File: config.mk
export PLATFORM = asap7
export DESIGN_NAME = me_search_ctrl
export DESIGN_NICKNAME = d
export VERILOG_FILES = /design/src/rtl/me_search_ctrl.sv
export SDC_FILE = /design/constraint.sdc
export NUM_CORES = 1
export LEC_CHECK = 0
export BUFFER_PORTS_ARGS = -buffer_cell BUFx2_ASAP7_75t_R
export CAP_MARGIN = 20
export CORE_MARGIN = 0.75
export CORE_UTILIZATION = 49
export CORNER = BC
export CTS_CLUSTER_DIAMETER = 30
export DETAILED_ROUTE_END_ITERATION = 6
export PLACE_DENSITY = 0.93
export SKIP_LAST_GASP = 1
export SLEW_MARGIN = 20
export SYNTH_ARGS = -nofsm -noshare
export SYNTH_HDL_FRONTEND = slang
export SYNTH_SLANG_ARGS = --single-unit
File: constraint.sdc
# times in ps, capacitances in fF
create_clock -name clk -period 560 [get_ports clk]
set_clock_uncertainty 20 [all_clocks]
set_input_delay 140 -clock clk [delete_from_list [all_inputs] [get_ports clk]]
set_output_delay 140 -clock clk [all_outputs]
set_load 5 [all_outputs]
File: src/rtl/me_search_ctrl.sv
// Sequencer for one full-search motion-estimation pass on a pe_row datapath.
// Optional watchdog on the WAIT state is enabled by defining ME_TIMEOUT_EN.
module me_search_ctrl #(
  parameter int BLK_SIZE   = 8,
  parameter int ADDR_W     = 8,
  parameter int REF_ADDR_W = 10
) (
  input  logic                  clk,
  input  logic                  reset,
  input  logic                  start,
  output logic                  busy,
  output logic                  done,
  output logic                  cur_rd,
  output logic [ADDR_W-1:0]     cur_addr,
  input  logic [7:0]            cur_data,
  output logic                  refa_rd,
  output logic [REF_ADDR_W-1:0] refa_addr,
  input  logic [7:0]            refa_data,
  output logic                  refb_rd,
  output logic [REF_ADDR_W-1:0] refb_addr,
  input  logic [7:0]            refb_data,
  output logic                  row_reset,
  output logic                  row_start,
  output logic [7:0]            row_c,
  output logic [7:0]            row_p,
  output logic [7:0]            row_p_prime,
  input  logic                  row_done,
  input  logic [7:0]            row_mme,
  input  logic [7:0]            row_mi,
  input  logic [7:0]            row_mj,
  output logic [7:0]            mv_i,
  output logic [7:0]            mv_j,
  output logic [7:0]            best_sad,
  output logic                  err
);

  localparam int LOG = $clog2(BLK_SIZE);
  localparam int K_W = 3 * LOG;
  localparam logic [K_W-1:0] K_LAST = K_W'(BLK_SIZE * BLK_SIZE * BLK_SIZE - 1);

  typedef enum logic [2:0] {S_IDLE, S_CLEAR, S_STREAM, S_WAIT, S_FIN} state_t;

  state_t           state, state_nxt;
  logic [K_W-1:0]   k;
  logic [LOG-1:0]   k_x, k_y, k_i;
  logic [REF_ADDR_W-1:0] row_sum, refb_full;
  logic             in_stream;
  logic             wd_expire;
  logic             capture_ok;

  // k is laid out as {i, y, x}, so the decomposition is a pure bit split.
  assign k_x = k[LOG-1:0];
  assign k_y = k[2*LOG-1:LOG];
  assign k_i = k[3*LOG-1:2*LOG];

  assign in_stream = (state == S_STREAM);
  assign busy      = (state != S_IDLE);
  assign row_reset = reset | (state == S_CLEAR);

  always_comb begin
    row_sum   = REF_ADDR_W'(k_y) + REF_ADDR_W'(k_i);
    refb_full = (row_sum << (LOG + 1)) + REF_ADDR_W'(k_x);
  end

  assign cur_rd    = in_stream;
  assign refa_rd   = in_stream;
  assign refb_rd   = in_stream;
  assign cur_addr  = in_stream ? ADDR_W'(k[2*LOG-1:0]) : '0;
  assign refb_addr = in_stream ? refb_full : '0;
  assign refa_addr = in_stream ? refb_full + REF_ADDR_W'(BLK_SIZE) : '0;

  assign row_c       = cur_data;
  assign row_p       = refa_data;
  assign row_p_prime = refb_data;

`ifdef ME_TIMEOUT_EN
  localparam logic [15:0] WD_LAST = 16'(2 * BLK_SIZE * BLK_SIZE * BLK_SIZE + 16 - 1);

  logic [15:0] wd;
  logic        timed_out;

  assign wd_expire  = (state == S_WAIT) && !row_done && (wd == WD_LAST);
  assign capture_ok = !timed_out;

  always_ff @(posedge clk) begin
    if (reset) begin
      wd        <= '0;
      timed_out <= 1'b0;
      err       <= 1'b0;
    end else begin
      if (state == S_CLEAR)
        wd <= '0;
      else if (state == S_WAIT)
        wd <= wd + 16'd1;
      if (state == S_IDLE && start) begin
        timed_out <= 1'b0;
        err       <= 1'b0;
      end
      if (wd_expire)
        timed_out <= 1'b1;
      if (state == S_FIN && timed_out)
        err <= 1'b1;
    end
  end
`else
  assign wd_expire  = 1'b0;
  assign capture_ok = 1'b1;
  assign err        = 1'b0;
`endif

  // NOTE: every output and next-state term gets a default first so no path
  // through the case leaves a variable unassigned and infers a latch.
  always_comb begin
    state_nxt = state;
    case (state)
      S_IDLE:   if (start) state_nxt = S_CLEAR;
      S_CLEAR:  state_nxt = S_STREAM;
      S_STREAM: if (k == K_LAST) state_nxt = S_WAIT;
      S_WAIT:   if (row_done || wd_expire) state_nxt = S_FIN;
      S_FIN:    state_nxt = S_IDLE;
      default:  state_nxt = S_IDLE;
    endcase
  end

  // NOTE: state registers use non-blocking assignments so every flop samples
  // pre-edge values regardless of statement order.
  always_ff @(posedge clk) begin
    if (reset) begin
      state     <= S_IDLE;
      k         <= '0;
      row_start <= 1'b0;
      done      <= 1'b0;
      mv_i      <= '0;
      mv_j      <= '0;
      best_sad  <= '0;
    end else begin
      state     <= state_nxt;
      // The RAMs have one cycle of latency, so the first beat lands a cycle
      // after k = 0 is addressed.
      row_start <= in_stream && (k == '0);
      done      <= (state == S_FIN);
      if (state == S_CLEAR)
        k <= '0;
      else if (in_stream)
        k <= k + K_W'(1);
      if (state == S_FIN && capture_ok) begin
        mv_i     <= row_mi;
        mv_j     <= row_mj;
        best_sad <= row_mme;
      end
    end
  end

endmodule

==> Word level (Yosys, flattened, before mapping) <==
Index checks and enable logic that the tools add are counted.
{ "word_totals": {"in_bits": 52, "regBits": 38} }
{ "classes": {"eq_ne": 8, "reduce_logical": 6, "muxes": 7, "n_bitwise": 1, "addsub": 4} }
{ "ops": {"columns": ["op", "count"], "rows": [
  ["case mux 3 bit (4 select lines)", 1],
  ["adder 9 x 4 -> 10 bit (second input constant)", 1],
  ["2-to-1 mux 10 bit", 1],
  ["adder 8 x 3 -> 9 bit", 1],
  ["adder 9 x 1 -> 9 bit (second input constant)", 1],
  ["equality test 9 bit (second input constant)", 1],
  ["logical NOT 9 bit", 1],
  ["2-to-1 mux 3 bit", 3],
  ["2-to-1 mux 9 bit", 1],
  ["equality test 3 x 2 -> 1 bit (second input constant)", 2],
  ["2-to-1 mux 6 bit", 1],
  ["adder 3 x 3 -> 4 bit", 1],
  ["!= test 2 bit (second input constant)", 2],
  ["equality test 3 x 1 -> 1 bit (second input constant)", 1],
  ["equality test 3 bit (second input constant)", 1],
  ["logical NOT 3 bit", 1],
  ["AND reduction 3 bit", 1],
  ["nonzero test 3 bit", 1],
  ["!= test 2 x 1 -> 1 bit (second input constant)", 1],
  ["OR reduction 2 bit", 1],
  ["logical AND 1 bit", 1],
  ["OR 1 bit", 1]
]} }

==> Logic depth before layout (Yosys ltp) <==
Gate-level depths: netlist of the first run.
{ "logic_depth": {"ltp_word": 4, "ltp_mapped": 6, "mapped_depth_nobuf": 5} }

==> Least setup slack after synthesis of the first run <==
No wires, ideal clock.
{ "synth_timing": {"path_type": "input -> output", "start": "input port reset", "end": "output port row_reset", "t_required_ps": 400.0, "stages": 3, "arrival_ps": 202.3, "setup_slack_ps": 197.7, "path_buffers": 0, "path_cell_list": "INVx1 -> AND2x2 -> INVx1"} }
{ "synth_between": {"elab_chain_cells": 1} }
{ "synth_rtl": {"columns": ["item", "line", "source"], "rows": [
  ["start, declared", "9", "input logic reset,"],
  ["OR 1 bit", "58", "assign row_reset = reset | (state == S_CLEAR);"],
  ["end, declared", "22", "output logic row_reset,"]
]} }
Every way passes these cells.

==> Worst setup path in the final report of the first run <==
Same ends and word-level chain as after synthesis.

==> results of run 1 <==
-- cells in the mapped netlist, drive strengths merged (4+ instances only) --
library cell	n	area (µm²)
NAND2	26	2.27
AND3	6	0.539
XOR2	5	0.802
OR3	4	0.350
AND4	4	0.423
OA211	27	3.15
BUF	60	4.56
AND2	8	0.700
OAI21	5	0.583
DFFHQN	38	11.1
OR4	4	0.408
INV	36	1.63
NOR2	9	0.787
-- critical path, cell delays in order --
cell and delay, ps:
BUFx2 12, INVx1 41, AND2x2 43, INVx1 9
BUFx2 20
-- per-stage QoR --
step	hold WS [ps]	utilization (%)	instance area (µm²)	worst slack (ps)	total power, mW
floorplan	28.3	-	29.2	198	0.138
global placement	31.7	55.3	32.1	134	0.132
detailed placement	31.6	55.3	32.1	134	0.132
CTS	30.9	57.3	33.2	134	0.217
global route	33.5	57.3	33.2	124	0.222
finish	30.8	57.3	33.2	131	0.217
-- area by class of cell --
cell class,instances,area share (%)
multi-input combinational,111,34.9
tap,56,4.92
clock buffer,8,3.47
timing repair buffer,79,17.3
tie,8,1.05
inverter,36,4.92
sequential,38,33.4
-- layer usage --
metal  GRT usage, %  share of wire (%)
M3             13.5                 44
M6            0.315                  0
M5             5.23                8.8
M7                0                  0
M2             14.7                 37
M4             3.64                9.8
-- cells by family (layout without fill, tap and decap cells) --
logic type / after synthesis / count (layout) / share of synthesized area (%)
XOR/XNOR: 8 / 8 / 4.44
buffers and inverters: 96 / 123 / 21.4
adder cells (fa/ha/maj): 2 / 2 / 0.907
AO/OA/AOI/OAI: 34 / 34 / 13.7
flip-flops: 38 / 38 / 38.3
other: 1 / 8 / 0.151
AND/OR/NAND/NOR: 67 / 67 / 21.1
-- how the worst max path moves through the flow --
stage | slack, ps | endpoint | depth (start not counted) | from
floorplan | 198 | row_reset | 3 | reset
global placement | 134 | row_reset | 5 | reset
detailed placement | 134 | row_reset | 5 | reset
CTS | 134 | row_reset | 5 | reset
global route | 124 | row_reset | 5 | reset
finish | 131 | row_reset | 5 | reset
-- state kept, by name, summed over array words and instances, names as in the netlist --
signal and flops:
mv_j 8, row_start 1, state 3, k 9, done 1, best_sad 8
mv_i 8
-- power groups by stage --
stage          Clock (mW)  Combinational (mW)  Sequential, mW
4_1_cts            0.0890              0.0229           0.105
5_1_grt            0.0924              0.0239           0.106
3_3_place_gp            0              0.0227           0.110
6_report           0.0888              0.0228           0.105
2_1_floorplan           0              0.0289           0.109
3_5_place_dp            0              0.0228           0.110
==> qor.yml, run 1 <==
outcome: "complete, no violations"
async_flop_share_pct: 0
cts_tree: "done"
cts-buffers-inserted: 5
seq_power_share_pct: 48.6
slew_headroom_pct: 52.8
setup_viol: 0
avgViaCountPerCell: 5.93
cp-start-kind: "input pin"
netlist_area_um2: 28.9
fin_crit_ps: 429
synth_cells: 246
final_common_cell: "BUFx2"
num_rows: 28
hold_class: "reg2reg"
core-area_um2: 58.0
cp_max_fo: 28
whs_path_depth: 1
fin_crit_sh_pct: 76.7
dpl.cell_count: 328
n_antenna_cell: 0
first_pass_iters: 4
area_growth_pct: 14.8
required_ps: 400
grt.total_usage_pct: 7.53
clk_latency_ps: 40
first_iter_violations: 36
htreeDepth: 2
regArea_um2: 11.1
gp_congestion: 0.544
synth_seq_area_share_pct: 38.3
wl_m3_um: 221
initial_core_util_pct: 49.9
wl_per_cell_um: 1.49
p_int_mw: 0.165
grt_pass1_vias: 1952
r2r_start: "state[1]"
crit_type: "in2out"
r2r_slack_ps: 327
ir_drop_v: 0.00164
ys_warn_count: 1
dieArea_um2: 84.3
finalHoldViolations: 0
path_clk_slew_ps: 26
die_h_um: 9.18
overflow: 0
yosys_most_used_dff: "DFFHQNx1"
port_buffers: 79
power.leakage_nw: 20.6
r2r-end: "mv_i[0]"
nFillCells: 308
post_cts_resized: 0
antenna_left: 0
clkPwrFrac_pct: 40.9
p_sw_mw: 0.0518
crit_arrival_ps: 269
multi_input_area_um2: 11.6
wl_m4_um: 49
final_cells: 336
drv_slew: 0
worstHoldStart: "k[1]"
powerDensity_nw_per_um2: 6530
layout.nets: 331
grt_setup_unrepaired: "false"
reg2reg_depth: 3
cts_buffer_depth: 2
grt_first_pass_wirelength_um: 833
syn_avg_cell_area_um2: 0.118
wl_m2_um: 184
postCtsHoldBufs: 0
synth_seq_cells: 38
clock_sinks: 38
min_to: "row_start"
drc_errors: 0
cts_setup_buffers: 0
layout_common_cells: "BUFx2 (84), DFFHQNx1 (38), INVx1 (35), OA211x2 (27), NAND2x1 (26)"
setup_tns_ps: 0
pwr-share-comb_pct: 10.5
synth_cell_types: 26
clock-root-buffer: "BUFx2"
wirelength_um: 500
hpwl_um: 376
switching_share_pct: 23.9
grt_max_degree: 50
io_pins: 136
cap_violations: 0
max_freq_mhz: 2330
worst_pin_slew_ps: 151
worstSetupEndpointType: "output pin"
drive_above_1_share_pct: 49.3
vias: 1993
die_x_um: 9.18
Note: power is estimated with default switching activity, not from simulation.
==> run 2, diff against run 1 <==
Settings changed: CORE_UTILIZATION 49 to 41, PLACE_DENSITY 0.93 to 0.84.
Clock period 560 ps to 370 ps, I/O delays scaled along.
==> qor.yml, run 2 (synthesis results as in run 1) <==
area_growth_pct: 15.5
cp-start-kind: "flip-flop"
final_cells: 341
grt.total_usage_pct: 6.45
slew_headroom_pct: 50.2
drive_above_1_share_pct: 49.5
dieArea_um2: 98.0
largest_reg_flops: 9
finalHoldViolations: 0
nFillCells: 358
fin_util_pct: 49.3
layout_common_cells: "BUFx2 (84), DFFHQNx1 (38), INVx1 (35), OA211x2 (27), NAND2x1 (26)"
wl_per_cell_um: 1.50
postCtsHoldBufs: 0
dpl.cell_count: 333
first_pass_iters: 2
cap_violations: 0
clk_latency_ps: 39
grt_max_degree: 50
hpwl_um: 374
first_iter_violations: 57
ir_drop_v: 0.00343
crit_arrival_ps: 225
layout.nets: 332
htreeDepth: 2
whs_ps: 32.4
vias: 2032
postPlaceCellArea_um2: 32.3
clock-root-buffer: "BUFx2"
max_freq_mhz: 2960
fin_crit_sh_pct: 91.2
power.total_mw: 0.328
cts-buffers-inserted: 5
setup_tns_ps: 0
drv_slew: 0
port_buffers: 79
post_cts_resized: 0
cp_max_fo: 9
crit_type: "reg2out"
stdcell_area_um2: 33.4
required_ps: 258
initial_core_util_pct: 42.7
die_h_um: 9.90
antenna_left: 0
regArea_um2: 11.1
fin_crit_ps: 337
power.leakage_nw: 20.6
worstSetupEndpointType: "output pin"
final_common_cell: "BUFx2"
worst_pin_slew_ps: 159
hold_class: "reg2reg"
cts_buffer_depth: 2
cts_tree: "done"
gp_congestion: 0.561
wirelength_um: 512
clock_sinks: 38
grt_setup_unrepaired: "false"
multi_input_area_um2: 11.6
overflow: 0
n_antenna_cell: 0
setup_viol: 0
place_ws_ps: 80.3
setup_ws_ps: 32.6
grt_first_pass_wirelength_um: 836
avgViaCountPerCell: 5.96
core-area_um2: 67.8
cts_setup_buffers: 0
io_pins: 136
powerDensity_nw_per_um2: 9830
drc_errors: 0
outcome: "complete, no violations"
path_clk_slew_ps: 27
num_rows: 30
grt_pass1_vias: 1968
largest_register: "k"
die_x_um: 9.90
-- run 2: changes by cell type in the layout (fill, tap and decap cells not counted), sizes merged --
| cell | delta |
|---|---|
| BUF | +1 |
-- run 2: final cells by class --
cell class                 count  area share [%]
multi-input combinational    111            34.7
sequential                    38            33.2
timing repair buffer          80            17.5
tap                           60            5.24
inverter                      36            4.89
clock buffer                   8            3.45
tie                            8            1.05
-- run 2: power by group --
group	switching [mW]	internal (mW)	total, mW
sequential	0.00274	0.157	0.160
clock	0.0549	0.0789	0.134
combinational	0.0205	0.0145	0.0350
-- run 2: critical path, stage by stage, from the launching register on --
cell and delay (ps):
DFFHQNx1 54, INVx1 19, OR3x1 54, INVx5 18, AND2x2 18, BUFx2 19
-- run 2: final timing paths --
path                               start            to  slack (ps)  cells past startpoint
worst max-delay path            state[0]  refa_addr[5]          33                      5
worst min-delay path                k[1]     row_start          32                      1
worst max register to register  state[1]       mv_j[4]         135                      3
worst min register to register      k[1]     row_start          32                      1
-- run 2: metal layers --
metal | vias to the layer above | track usage, % | wire [µm]
M7 | - | 0 | 0
M6 | 0 | 0.135 | 0
M5 | 4 | 3.63 | 40
M4 | 89 | 3.39 | 64
M3 | 145 | 11.2 | 218
M2 | 995 | 13.6 | 188
M1 | 799 | - | -
==> run 3, diff against run 2 <==
Settings changed: CORE_MARGIN 0.75 to 1.5.
==> qor.yml, run 3 (synthesis results as in run 1) <==
drc_errors: 0
crit_path_top_delay_cell: "OR3x1"
cp_max_fo: 9
r2r_slack_ps: 134
io_pins: 136
largest_register: "k"
fin_util_pct: 49.3
required_ps: 258
wl_per_cell_um: 1.66
worst_pin_slew_ps: 160
overflow: 0
fin_crit_sh_pct: 91.4
die_h_um: 11.4
grt_pass1_vias: 1896
hold_class: "reg2reg"
grt.total_usage_pct: 5.39
post_cts_resized: 0
gp_congestion: 0.554
path_buf_inv: 3
layout.nets: 332
place_ws_ps: 79.6
whs_ps: 32.4
final_common_cell: "BUFx2"
antenna_left: 0
vias: 2002
clk_latency_ps: 39
powerDensity_nw_per_um2: 9820
cts-buffers-inserted: 5
port_buffers: 79
drv_slew: 0
postCtsHoldBufs: 0
finalHoldViolations: 0
wirelength_um: 567
slew_headroom_pct: 50.1
fin_crit_ps: 338
outcome: "complete, no violations"
clock-root-buffer: "BUFx2"
num_rows: 30
cts_tree: "done"
worstSetupEndpointType: "output pin"
cts_setup_buffers: 0
critPathTopFamily: "simple AND/OR/NAND/NOR gates"
first_iter_violations: 27
max_freq_mhz: 2960
die_x_um: 11.4
path_clk_slew_ps: 27
cts_buffer_depth: 2
first_pass_iters: 2
htreeDepth: 2
initial_core_util_pct: 42.7
crit_arrival_ps: 226
crit_type: "reg2out"
setup_ws_ps: 31.7
power.leakage_nw: 20.6
avgViaCountPerCell: 5.87
setup_tns_ps: 0
crit_chain: "INVx1 > OR3x1 > INVx5 > AND2x2 > BUFx2"
largest_reg_flops: 9
hpwl_um: 438
core-area_um2: 67.8
layout_common_cells: "BUFx2 (84), DFFHQNx1 (38), INVx1 (35), OA211x2 (27), NAND2x1 (26)"
crit_path_max_incr_delay_ps: 54
dieArea_um2: 130
setup_viol: 0
n_antenna_cell: 0
drive_above_1_share_pct: 49.5
cp-start-kind: "flip-flop"
clock_sinks: 38
grt_max_degree: 50
ir_drop_v: 0.00287
area_growth_pct: 15.5
grt_first_pass_wirelength_um: 882
grt_setup_unrepaired: "false"
cap_violations: 0
[run 3: final cells by class]
class / count / area [µm²]
inverters: 36 / 1.63
well taps: 60 / 1.75
flip-flops and latches: 38 / 11.1
repair buffers: 80 / 5.85
multi-input cells: 111 / 11.6
tie cells: 8 / 0.350
fillers: 361 / 34.4
clock buffers: 8 / 1.15
[run 3: through the flow]
stage | area (µm²) | instances | total power, mW
3_5_place_dp | 32.3 | 333 | 0.201
4_1_cts | 33.4 | 341 | 0.330
3_3_place_gp | 32.3 | 333 | 0.201
5_1_grt | 33.4 | 341 | 0.336
6_report | 33.4 | 341 | 0.328
2_1_floorplan | 29.2 | 253 | 0.208
[run 3: power by group]
group	switching (mW)	internal, mW	leakage [nW]
sequential	0.00277	0.157	6.26
clock	0.0548	0.0789	0.989
combinational	0.0204	0.0145	13.4
[run 3: worst paths after layout]
path | startpoint | cells past startpoint | endpoint
worst max-delay path | state[0] | 5 | refa_addr[6]
worst min-delay path | k[1] | 1 | row_start
worst max register to register | state[1] | 3 | mv_j[6]
worst min register to register | k[1] | 1 | row_start
[run 3: worst reg2reg max path, stage by stage (launching register included)]
cell,delay (ps)
DFFHQNx1,57
NAND2x1,25
OR2x2,72
OA211x2,55
[run 3: routing by layer]
| layer | vias to the layer above | routed length [µm] | track usage [%] |
|---|---|---|---|
| M1 | 799 | - | - |
| M2 | 970 | 204 | 10.7 |
| M3 | 149 | 245 | 9.45 |
| M4 | 78 | 70 | 2.89 |
| M5 | 6 | 46 | 3.61 |
| M6 | 0 | 0 | 0.152 |
| M7 | - | 0 | 0 |
